[src/rtl/imem_pkg.sv]
// Shared defaults and loader state encoding for the instruction memory bank.
// Imported by the loader FSM and the bank top.
package imem_pkg;

    localparam int DATA_W_DEF    = 16;
    localparam int DEPTH_DEF     = 16;
    localparam int NUM_SLOTS_DEF = 4;
    localparam int NOP_WORD      = 0;

    typedef enum logic [1:0] {
        IDLE,
        LOAD,
        ZFILL,
        DONE
    } load_state_e;

endpackage

[src/rtl/imem_load_fsm.sv]
// Program loader: accepts words into one slot, zero-fills the tail,
// then pulses done and marks the slot loaded.
module imem_load_fsm
    import imem_pkg::*;
#(
    parameter int DEPTH  = DEPTH_DEF,
    parameter int SLOT_W = 2,
    localparam int ADDR_W = $clog2(DEPTH)
) (
    input  logic              clk,
    input  logic              rst_n,
    input  logic              load_start,
    input  logic [SLOT_W-1:0] load_slot,
    input  logic              load_valid,
    input  logic              load_last,
    output logic              load_ready,
    output logic              load_busy,
    output logic              load_done,
    output logic              wr_en,
    output logic              wr_zero,
    output logic [ADDR_W-1:0] wr_addr,
    output logic [SLOT_W-1:0] cur_slot,
    output logic              clr_loaded,
    output logic              set_loaded
);

    localparam logic [ADDR_W-1:0] LAST = ADDR_W'(DEPTH - 1);

    load_state_e       state, state_n;
    logic [ADDR_W-1:0] ptr, ptr_n;
    logic [SLOT_W-1:0] slot, slot_n;

    // State, write pointer and captured slot registers
    always_ff @(posedge clk or negedge rst_n) begin
        if (!rst_n) begin
            state <= IDLE;
            ptr   <= '0;
            slot  <= '0;
        end else begin
            state <= state_n;
            ptr   <= ptr_n;
            slot  <= slot_n;
        end
    end

    // Next-state and loader outputs
    always_comb begin
        state_n    = state;
        ptr_n      = ptr;
        slot_n     = slot;
        load_ready = 1'b0;
        load_busy  = 1'b1;
        load_done  = 1'b0;
        wr_en      = 1'b0;
        wr_zero    = 1'b0;
        clr_loaded = 1'b0;
        set_loaded = 1'b0;
        unique case (state)
            IDLE: begin
                load_busy = 1'b0;
                if (load_start) begin
                    slot_n     = load_slot;
                    ptr_n      = '0;
                    clr_loaded = 1'b1;
                    state_n    = LOAD;
                end
            end
            LOAD: begin
                load_ready = 1'b1;
                if (load_valid) begin
                    wr_en = 1'b1;
                    if (ptr == LAST) begin
                        state_n = DONE;
                    end else begin
                        ptr_n = ptr + 1'b1;
                        if (load_last) state_n = ZFILL;
                    end
                end
            end
            ZFILL: begin
                wr_en   = 1'b1;
                wr_zero = 1'b1;
                if (ptr == LAST) state_n = DONE;
                else ptr_n = ptr + 1'b1;
            end
            DONE: begin
                load_done  = 1'b1;
                set_loaded = 1'b1;
                state_n    = IDLE;
            end
            default: state_n = IDLE;
        endcase
    end

    assign wr_addr  = ptr;
    assign cur_slot = slot;

endmodule

[src/rtl/imem_bank.sv]
// Multi-slot instruction memory: loader writes one slot while the
// fetch port reads the active slot; unloaded slots read as NOP.
module imem_bank
    import imem_pkg::*;
#(
    parameter int DATA_W    = DATA_W_DEF,
    parameter int DEPTH     = DEPTH_DEF,
    parameter int NUM_SLOTS = NUM_SLOTS_DEF,
    localparam int ADDR_W = $clog2(DEPTH),
    localparam int SLOT_W = (NUM_SLOTS > 1) ? $clog2(NUM_SLOTS) : 1
) (
    input  logic              clk,
    input  logic              rst_n,
    input  logic              load_start,
    input  logic [SLOT_W-1:0] load_slot,
    input  logic              load_valid,
    input  logic [DATA_W-1:0] load_data,
    input  logic              load_last,
    output logic              load_ready,
    output logic              load_busy,
    output logic              load_done,
    input  logic              sel_valid,
    input  logic [SLOT_W-1:0] sel_slot,
    output logic [SLOT_W-1:0] active_slot,
    input  logic              fetch_valid,
    input  logic [ADDR_W-1:0] fetch_addr,
    output logic              fetch_ready,
    output logic              instr_valid,
    output logic [DATA_W-1:0] instr_data
);

    localparam int ROWS = 1 << SLOT_W;

    logic [DATA_W-1:0] mem [ROWS*DEPTH];
    logic [ROWS-1:0]   slot_loaded;

    logic              wr_en;
    logic              wr_zero;
    logic [ADDR_W-1:0] wr_addr;
    logic [SLOT_W-1:0] cur_slot;
    logic              clr_loaded;
    logic              set_loaded;
    logic              fetch_acc;

    imem_load_fsm #(
        .DEPTH  (DEPTH),
        .SLOT_W (SLOT_W)
    ) u_fsm (
        .clk        (clk),
        .rst_n      (rst_n),
        .load_start (load_start),
        .load_slot  (load_slot),
        .load_valid (load_valid),
        .load_last  (load_last),
        .load_ready (load_ready),
        .load_busy  (load_busy),
        .load_done  (load_done),
        .wr_en      (wr_en),
        .wr_zero    (wr_zero),
        .wr_addr    (wr_addr),
        .cur_slot   (cur_slot),
        .clr_loaded (clr_loaded),
        .set_loaded (set_loaded)
    );

    // Stall only when the slot being rewritten is the one we fetch from
    assign fetch_ready = !(load_busy && (cur_slot == active_slot));
    assign fetch_acc   = fetch_valid && fetch_ready;

    // Storage write port; contents survive reset, masked by slot_loaded
    always_ff @(posedge clk) begin
        if (wr_en) begin
            mem[{cur_slot, wr_addr}] <= wr_zero ? DATA_W'(NOP_WORD) : load_data;
        end
    end

    // Per-slot loaded flags: cleared at load start, set on completion
    always_ff @(posedge clk or negedge rst_n) begin
        if (!rst_n) begin
            slot_loaded <= '0;
        end else if (clr_loaded) begin
            slot_loaded[load_slot] <= 1'b0;
        end else if (set_loaded) begin
            slot_loaded[cur_slot] <= 1'b1;
        end
    end

    // Active slot select
    always_ff @(posedge clk or negedge rst_n) begin
        if (!rst_n) begin
            active_slot <= '0;
        end else if (sel_valid) begin
            active_slot <= sel_slot;
        end
    end

    // Registered fetch response, using the slot active before any select
    always_ff @(posedge clk or negedge rst_n) begin
        if (!rst_n) begin
            instr_valid <= 1'b0;
            instr_data  <= '0;
        end else begin
            instr_valid <= fetch_acc;
            if (fetch_acc) begin
                instr_data <= slot_loaded[active_slot] ?
                              mem[{active_slot, fetch_addr}] :
                              DATA_W'(NOP_WORD);
            end
        end
    end

endmodule

[config.mk]
export PLATFORM = asap7
export DESIGN_NAME = imem_bank
export DESIGN_NICKNAME = d
export VERILOG_FILES = /design/src/rtl/imem_pkg.sv /design/src/rtl/imem_load_fsm.sv /design/src/rtl/imem_bank.sv
export SDC_FILE = /design/constraint.sdc
export NUM_CORES = 1
export LEC_CHECK = 0
export ABC_AREA = 1
export CAP_MARGIN = 20
export CELL_PAD_IN_SITES_DETAIL_PLACEMENT = 1
export CELL_PAD_IN_SITES_GLOBAL_PLACEMENT = 1
export CORE_MARGIN = 1
export CORE_UTILIZATION = 45
export CORNER = TC
export DETAILED_ROUTE_END_ITERATION = 10
export DONT_BUFFER_PORTS = 1
export GPL_ROUTABILITY_DRIVEN = 0
export PLACE_DENSITY = 0.73
export SLEW_MARGIN = 20
export SYNTH_ARGS = -nofsm -noshare
export SYNTH_HDL_FRONTEND = slang
export SYNTH_SLANG_ARGS = --single-unit
[constraint.sdc]
# times in ps, capacitances in fF
create_clock -name clk -period 501 [get_ports clk]
set_clock_uncertainty 5 [all_clocks]
set_input_delay 100.2 -clock clk [delete_from_list [all_inputs] [get_ports clk]]
set_output_delay 100.2 -clock clk [all_outputs]
set_load 0.5 [all_outputs]
==> results.cfg, run 1 <==
[clock_tree]
clk_latency_ps = 116
clock_sinks = 1055
cts_root_buf = BUFx8
clockBufferDepth = 3
cts_tree = built
postCtsSetupRepairBufs = 0
path_clk_slew_ps = 18
cts_max_level = 2
numCtsBuffers = 58

[floorplan]
num_rows = 153
start_util_pct = 45.19
dieArea_sq_um = 1888
ios = 54
design.core.area_sq_um = 1711
die_w_um = 43.45
die-height_um = 43.45

[pwr]
p_leak_uw = 0.7004
p_total_uw = 9190
ir_drop_mv = 4.960
cellPowerDensity_nw_per_um2 = 11590

[worst_setup_path]
rr_startpoint = u_fsm.state[0]
critPathRequiredTime_ps = 581
worst-path-stages = 9
reg2reg_depth = 10
worst-setup-path-type = in2reg
cp-startpoint = fetch_addr[2]
crit_slowest_cell = BUFx24
slowest_delay_ps = 46
setup.worst_path.end_class = flip-flop
cp_common_cell = AOI21x1
worst-path-max-fanout = 78
crit_arrival_ps = 554
setup.worst_path.start_class = input port
critPathTopFamily = buffers and inverters
path_cells = BUFx24 > INVx4 > BUFx10 > BUFx6f > AOI21x1 > AOI21x1 > OAI21x1 > AOI21x1 > OAI21x1
cp.buffers_inverters = 4

[worst_hold_path]
worstHoldStart = load_last
hold_depth = 3
hold_path.class = in2reg

[sta]
rsz0062_at_grt = no
drv_slew = 63
worstMarginPinSlew_ps = 468.7
slew_headroom_pct = -46.46
hold_viol_final = 0
setup_viol = 0
timing.fmax_ghz = 2.110
finalCritPeriodShare_pct = 94.60
post-route-min-period_ps = 474.0

[placed_design]
io_buffer_count = 0
post-place-cells = 6362
dp_hpwl_mm = 12.44

[outcome]
violations = max-slew violations
status = complete, but fails checks

[job]
drv_cap = 0

[synthesis]
syn_inst = 6266
syn_area_sq_um = 773.2
yosysSeqAreaShare_pct = 40.14
synth-seq-cells = 1055
synth_warnings = 1
synth.top_cell.area_share_pct = 38.62
ys_types = 32
yosysTopAreaCell = DFFHQNx1
synth_area_per_cell_sq_um = 0.1234
synth.area.top_cells = DFFHQNx1 39%, AO21x1 12%, NOR2x1 11%

[cells_and_area]
nNetsFinal = 6088
utilization_pct = 46.34
finalNonFillerCells = 6486
drive_gt1_share_pct = 13.27
n_antenna_cell = 0
area_growth_pct = 2.538

[drt]
wirelength_mm = 19.38
vias = 51790
routedWlPerCell_um = 2.988
drtIter0Drc = 738
postRouteAntennaNets = 0
drc = 0
routed_via_density = 7.985
firstDrtPassIters = 4

[global_routing]
grt_max_degree = 148
grt_pass1_wl_mm = 28.24
grt_pass1_vias = 46310
grt_use_total_pct = 12.02
grt_remaining_overflow = 0
worst paths after layout:
| kind | endpoint | slack (ps) |
|---|---|---|
| max in group asynchronous | u_fsm.wr_addr[2] | 413 |
| min in group asynchronous | u_fsm.cur_slot[0] | 15 |
| worst max register to register | mem[59][13] | 53 |
| worst min register to register | mem[0][2] | 60 |
| worst min-delay path | u_fsm.state[1] | 12 |
| worst max-delay path | instr_data[8] | 27 |
kinds of logic after synthesis:
logic type / Yosys count / synth area share, %
flip-flops: 1055 / 40.14
XOR/XNOR: 2 / 0.04149
buffers and inverters: 1125 / 9.368
other: 1 / 0.005657
AO/OA/AOI/OAI: 2176 / 28.45
AND/OR/NAND/NOR: 1907 / 22.00
where the power goes:
part           leakage (uW)  switching (uW)  internal [uW]
clock network        0.0379             911            996
registers             0.230             516           3920
logic                 0.433            1520           1320
routing by layer:
layer	part of all wire, %	routed length, um	track usage, %
M2	41	8002	29.63
M4	7.5	1453	1.685
M7	0	0	0
M3	49	9568	25.33
M6	0	0	0
M5	1.8	356	1.569
cell usage after synthesis, drive strengths merged:
cell type,count
INV,594
OR2,99
OAI21,281
NOR2,975
AOI21,440
AND4,2
NAND2,782
OR3,5
BUF,531
OA21,287
TIEHI,1
NAND3,6
XOR2,2
AO32,3
AND3,13
AND2,25
OAI22,74
DFFHQN,1024
DFFASRHQN,31
AO21,1091
flip-flops by register name, indices dropped and copies added (netlist names):
register        cells
u_fsm.cur_slot      2
instr_data         16
mem              1024
active_slot         2
u_fsm.state         2
instr_valid         1
u_fsm.wr_addr       4
slot_loaded         4
cell type report:
type,count,area (sq um)
tap,383,11.17
fill,10930,918.2
timing repair buffer,232,28.14
inverter,594,26.27
tie,31,1.356
clock buffer,95,23.79
sequential,1055,310.4
clock inverter,11,1.371
multi-input combinational,4085,390.4
through the flow:
stage	TNS, ps	hold slack [ps]	worst slack [ps]	instance area, sq um
after floorplan	0	58.09	143.5	774.5
after global placement	-364.7	59.51	-31.52	764.9
after detailed placement	-377.9	59.59	-31.99	764.9
after CTS	0	0.1435	46.92	791.1
after global routing	0	1.176	39.23	792.8
final	0	11.55	27.03	792.8
cells in the final DEF (no fill, tap or decap), types with 3 or more instances in the layout:
| master | n |
|---|---|
| NAND3x1 | 5 |
| NAND2x2 | 42 |
| AOI21x1 | 440 |
| NOR2x1 | 973 |
| BUFx6f | 86 |
| INVx4 | 3 |
| BUFx3 | 118 |
| AND2x2 | 24 |
| BUFx4f | 18 |
| AND3x1 | 13 |
| INVx1 | 582 |
| OAI22x1 | 74 |
| BUFx8 | 5 |
| OR3x1 | 5 |
| OR2x2 | 99 |
| BUFx10 | 20 |
| DFFASRHQNx1 | 31 |
| AO21x1 | 1091 |
| BUFx24 | 7 |
| OAI21x1 | 281 |
| BUFx16f | 55 |
| INVx2 | 7 |
| DFFHQNx1 | 1024 |
| BUFx2 | 18 |
| TIEHIx1 | 31 |
| OA21x2 | 287 |
| NAND2x1 | 740 |
| AO32x1 | 3 |
| INVx5 | 3 |
| INVx3 | 9 |
worst register-to-register path: cells and delay by family, from the launching register on:
kind                   cells  stage delay, ps
AO/OA/AOI/OAI              2              70
buffers and inverters      4             141
flip-flops                 1              90
AND/OR/NAND/NOR            4             127
repair_timing:
item,CTS,global route
hold endpoints to repair,56,0
hold buffers,14,0
gates resized for setup,0,0
No activity file was read; power rests on OpenSTA's default activity.
==> inputs of run 2 (changes only) <==
CORE_ASPECT_RATIO = 0.6   (was not set)
==> run 2 against run 1 <==
The flow still finishes with violations (max-slew violations); via count rose by 3.3%; non-clock buffer count decreased by 2; global-route usage increased by 0.99 points; total power grew 4.1%; critical endpoint is now mem[3][0].
==> results.cfg, run 2 (synthesis gave the netlist of run 1 again) <==
[outcome]
violations = max-slew violations
status = complete, but fails checks

[global_routing]
grt_remaining_overflow = 0
grt_pass1_wl_mm = 30.08
grt_max_degree = 161
grt_pass1_vias = 46720
grt_use_total_pct = 13.01

[worst_setup_path]
cp-startpoint = u_fsm.state[0]
setup.worst_path.start_class = flip-flop
crit_arrival_ps = 525
worst-path-max-fanout = 32
rr_startpoint = u_fsm.state[0]
r2r_end = mem[3][0]
r2r_slack_ps = 57
setup.worst_path.end_class = flip-flop
critPathRequiredTime_ps = 582
crit_end = mem[3][0]
reg2reg_depth = 9
worst-setup-path-type = reg2reg

[cells_and_area]
nNetsFinal = 6080
final_common_cell = AO21x1
n_antenna_cell = 0
drive_gt1_share_pct = 13.10
mostFrequentLayoutCells = 1091 x AO21x1, 1024 x DFFHQNx1, 973 x NOR2x1
area_growth_pct = 3.127
regMostFlops = mem
largestRegisters = mem (1024), instr_data (16)
largest_register_ffs = 1024

[drt]
routedWlPerCell_um = 3.251
drtIter0Drc = 816
wl_m4_mm = 2.612
routed_via_density = 8.294
firstDrtPassIters = 4
drc = 0
top_layer = M6
wirelength_mm = 20.96
vias = 53480
wl_m3_mm = 8.960
postRouteAntennaNets = 0
drt-m2-wl_mm = 9.097

[sta]
post-route-min-period_ps = 444.4
rsz0062_at_grt = no
slew_headroom_pct = -20.04
drv_slew = 31
totalNegativeSetupSlack_ps = 0
worstMarginPinSlew_ps = 384.1
setup_viol = 0
timing.fmax_ghz = 2.250
finalCritPeriodShare_pct = 88.71
hold_viol_final = 0

[clock_tree]
clk_latency_ps = 100
clockBufferDepth = 3
cts_tree = built
postCtsSetupRepairBufs = 0
cts_resized = 0
numCtsBuffers = 52
path_clk_slew_ps = 18
clock_sinks = 1055
cts_root_buf = BUFx16f
hold_buffers = 9
cts_max_level = 2

[pwr]
p_total_uw = 9568
ir_drop_mv = 4.934
p_leak_uw = 0.7090
cellPowerDensity_nw_per_um2 = 12000

[floorplan]
num_rows = 118
design.core.area_sq_um = 1703
start_util_pct = 45.40
dieArea_sq_um = 1893
ios = 54
die_w_um = 55.51
die-height_um = 34.11

[placed_design]
io_buffer_count = 0
dp_hpwl_mm = 13.77

[job]
drv_cap = 0

[worst_hold_path]
hold_path.class = in2reg
==> run 2: changes by cell type in the layout (fill, tap and decap cells not counted), sizes merged <==
cell     change
INV          +4
CKINVDC      +1
BUF         -16
==> run 2: layout make-up <==
type	count	area [sq um]
repair buffers	230	28.04
clock inverters	16	1.910
clock buffers	81	28.71
fillers	10850	905.9
multi-input cells	4085	390.4
inverters	594	26.26
flip-flops and latches	1055	310.4
tie cells	31	1.356
well taps	356	10.38
==> run 2: per-layer routing <==
layer | up-vias | track usage (%)
M6 | 0 | 0
M3 | 2916 | 23.53
M7 | - | 0
M5 | 2 | 1.248
M1 | 19530 | -
M4 | 185 | 4.334
M2 | 30840 | 34.76
==> run 2: worst min path at each step <==
stage / from / to / depth (start not counted)
after floorplan: mem[28][11] / mem[28][11] / 2
after global placement: mem[8][11] / mem[8][11] / 2
after detailed placement: mem[4][14] / mem[4][14] / 2
after CTS: sel_slot[0] / active_slot[0] / 2
after global routing: fetch_valid / instr_data[5] / 2
final: fetch_valid / instr_data[5] / 2
==> run 2: worst max-delay path: stages (launching register included) <==
cell and delay, ps:
DFFASRHQNx1 92, INVx3 26, NOR2x2 14, AO21x1 34, BUFx3 36, AND3x1 21, BUFx3 35, NAND2x2 82
NOR2x1 29, AO21x1 28
==> run 2: power by group <==
part,leakage [uW],internal (uW),switching (uW)
logic,0.431,1330,1570
clock network,0.0479,1290,926
registers,0.230,3920,523
==> run 2: per-stage QoR <==
step	instances	utilization [%]	area (sq um)	hold WS [ps]	setup WS, ps
final	6448	46.81	797.4	16.11	56.56
after detailed placement	6337	44.85	763.9	59.60	32.08
after floorplan	6296	-	774.5	58.09	143.5
after CTS	6443	46.69	795.2	1.228	52.39
after global placement	6335	44.80	763.0	59.36	41.27
after global routing	6448	46.81	797.4	8.367	41.49
==> inputs of run 3 (changes only) <==
SYNTH_HIERARCHICAL = 1   (was not set)
SYNTH_MINIMUM_KEEP_SIZE = 0   (was not set)
==> run 3 against run 2 <==
The run now ends clean; critical path type unchanged; register-to-register slack worse by 21 ps; final cell count grew 1.8%; core utilization is 0.43 points higher; first-iteration DRC count rose by 23%; critical path depth increased by 2; largest cell class unchanged; wire length is 0.28% higher; total power is 12% lower; setup slack got worse by 21 ps.
==> results.cfg, run 3 <==
[outcome]
status = finished, final reports clean

[clock_tree]
postCtsSetupRepairBufs = 0
cts_max_level = 2
hold_buffers = 10
cts_tree = built
clock_sinks = 1055
clk_latency_ps = 101
path_clk_slew_ps = 22
cts_root_buf = BUFx16f
numCtsBuffers = 52
cts_resized = 0
clockBufferDepth = 3

[drt]
routedWlPerCell_um = 3.203
drt-m2-wl_mm = 9.214
firstDrtPassIters = 4
wl_m3_mm = 9.055
drtIter0Drc = 1000
wl_m4_mm = 2.451
vias = 54520
wirelength_mm = 21.02
routed_via_density = 8.305
drc = 0
postRouteAntennaNets = 0

[synthesis]
synth-seq-cells = 1055
synth_warnings = 33
synth_compound_area_share_pct = 29.29
syn_area_sq_um = 776.2
ys_types = 32
synth.area.top_cells = DFFHQNx1 38%, NAND2x1 11%, AO21x1 11%
synthTopCellsByCount = 1024 x DFFHQNx1, 1010 x NAND2x1, 948 x AO21x1
synth_comb_area_leader = compound AO/OA/AOI/OAI gates
synthSimpleGateAreaFrac_pct = 21.16
synth.most_common_cell = DFFHQNx1
synth-main-ff-cell = DFFHQNx1
synth.top_cell.area_share_pct = 38.47
syn_inst = 6351
synth_area_per_cell_sq_um = 0.1222
async_flop_share_pct = 2.938
synth_xor_area_share_pct = 0.06386
yosysTopAreaCell = DFFHQNx1
synth_adder_area_share_pct = 0
yosysSeqAreaShare_pct = 39.98

[sta]
slew_headroom_pct = 19.61
holdWs_ps = 10.62
worstMarginPinSlew_ps = 257.2
totalNegativeSetupSlack_ps = 0
post-route-min-period_ps = 465.1
hold_viol_final = 0
setup_viol = 0
timing.fmax_ghz = 2.150
finalCritPeriodShare_pct = 92.83
rsz0062_at_grt = no
drv_slew = 0

[global_routing]
grt_pass1_vias = 47770
grt_remaining_overflow = 0
grt_max_degree = 94
grt_pass1_wl_mm = 30.20
grt_use_total_pct = 13.03

[pwr]
p_int_uw = 5687
p_total_uw = 8373
power_frac_comb_pct = 29.5
p_leak_uw = 0.7378
swShare_pct = 32.07
ir_drop_mv = 4.740
clockPowerShare_pct = 25.8
cellPowerDensity_nw_per_um2 = 10380
power.share.sequential_pct = 44.7
p_sw_uw = 2685

[worst_setup_path]
setup.worst_path.end_class = flip-flop
critPathRequiredTime_ps = 577
worst-setup-path-type = reg2reg
crit_arrival_ps = 541
setup.worst_path.start_class = flip-flop
worst-path-max-fanout = 16

[floorplan]
num_rows = 118
design.core.area_sq_um = 1707
start_util_pct = 45.48
ios = 54
dieArea_sq_um = 1901
die-height_um = 34.17
die_w_um = 55.62

[cells_and_area]
final_common_cell = DFFHQNx1
final_design_area_no_fill_sq_um = 806.2
drive_gt1_share_pct = 15.00
multi_input_area_sq_um = 392.1
regMostFlops = mem
largest_register_ffs = 1024
n_antenna_cell = 0
mostFrequentLayoutCells = 1024 x DFFHQNx1, 1010 x NAND2x1, 948 x AO21x1
fillers = 10970
nNetsFinal = 6196
largestRegisters = mem (1024), instr_data (16)
area_growth_pct = 3.867
regArea_sq_um = 310.4

[worst_hold_path]
hold_path.class = in2reg

[placed_design]
placedInstanceArea_sq_um = 775.5
dp_hpwl_mm = 14.04
io_buffer_count = 0

[job]
drv_cap = 0
[run 3: changes by cell type in the layout (fill, tap and decap cells not counted), sizes merged, moves of 9 or more]
cell,previous run,this run
OR2,99,0
NAND2,782,1044
OA21,287,459
AOI21,440,449
AND2,25,44
OAI21,281,321
BUF,311,354
OAI22,74,42
INV,608,683
NOR2,975,732
AO21,1091,948
[run 3: path summary, 6_finish.rpt]
| path | cells past startpoint | to | startpoint | slack [ps] |
|---|---|---|---|---|
| worst max-delay path | 11 | mem[0][6] | u_fsm/state[1] | 36 |
| worst min-delay path | 2 | slot_loaded[3] | load_slot[1] | 11 |
| worst max register to register | 11 | mem[0][6] | u_fsm/state[1] | 36 |
| worst min register to register | 1 | slot_loaded[3] | slot_loaded[3] | 58 |
| max in group asynchronous | 1 | instr_data[12] | rst_n | 405 |
| min in group asynchronous | 1 | u_fsm/state[0] | rst_n | 11 |
[run 3: through the flow]
| stage | setup WS, ps | instances | utilization [%] |
|---|---|---|---|
| 6_report | 35.91 | 6564 | 47.24 |
| 3_5_place_dp | 43.17 | 6456 | 45.44 |
| 4_1_cts | 31.78 | 6563 | 47.22 |
| 2_1_floorplan | 144.2 | 6380 | - |
| 5_1_grt | 25.52 | 6564 | 47.24 |
| 3_3_place_gp | 21.00 | 6453 | 45.36 |
[run 3: worst max-delay path, stage by stage (launching register included)]
cell and delay (ps):
DFFASRHQNx1 66, INVx2 19, NAND2x1 16, INVx1 16
AO21x1 24, INVx1 12, NOR2x1 20, AND3x1 95
NAND2x2 67, BUFx6f 46, NOR2x1 13, AO21x1 22
[run 3: cell type report]
cell class	instances	area share (%)
Multi-Input combinational cell	4083	48.63
Sequential cell	1055	38.49
Timing Repair Buffer	265	3.993
Inverter	677	3.763
Clock buffer	89	3.514
Tap cell	356	1.288
Tie cell	31	0.1682
Clock inverter	8	0.1501
[run 3: metal layers]
layer | vias to the layer above | share of wire [%] | GRT usage [%]
M1 | 19790 | - | -
M2 | 31490 | 44 | 35.45
M3 | 3020 | 43 | 23.60
M4 | 210 | 12 | 3.604
M5 | 6 | 1.3 | 1.251
M6 | 2 | 0.071 | 0.08340
M7 | - | 0.0095 | 0
[run 3: logic make-up (layout without fill, tap and decap cells)]
group	Yosys count	count (layout)
xor+xnor	3	3
compound gates	2230	2230
other cells	2	31
flops	1055	1055
simple gates	1850	1850
buf+inv	1211	1039
[run 3: power groups by stage]
stage / Sequential (uW) / Clock (uW) / Combinational, uW
6_report: 3750 / 2160 / 2470
5_1_grt: 3770 / 2230 / 2570
4_1_cts: 3750 / 2160 / 2460
3_5_place_dp: 3840 / 0 / 2440
3_3_place_gp: 3840 / 0 / 2410
2_1_floorplan: 3800 / 0 / 2080
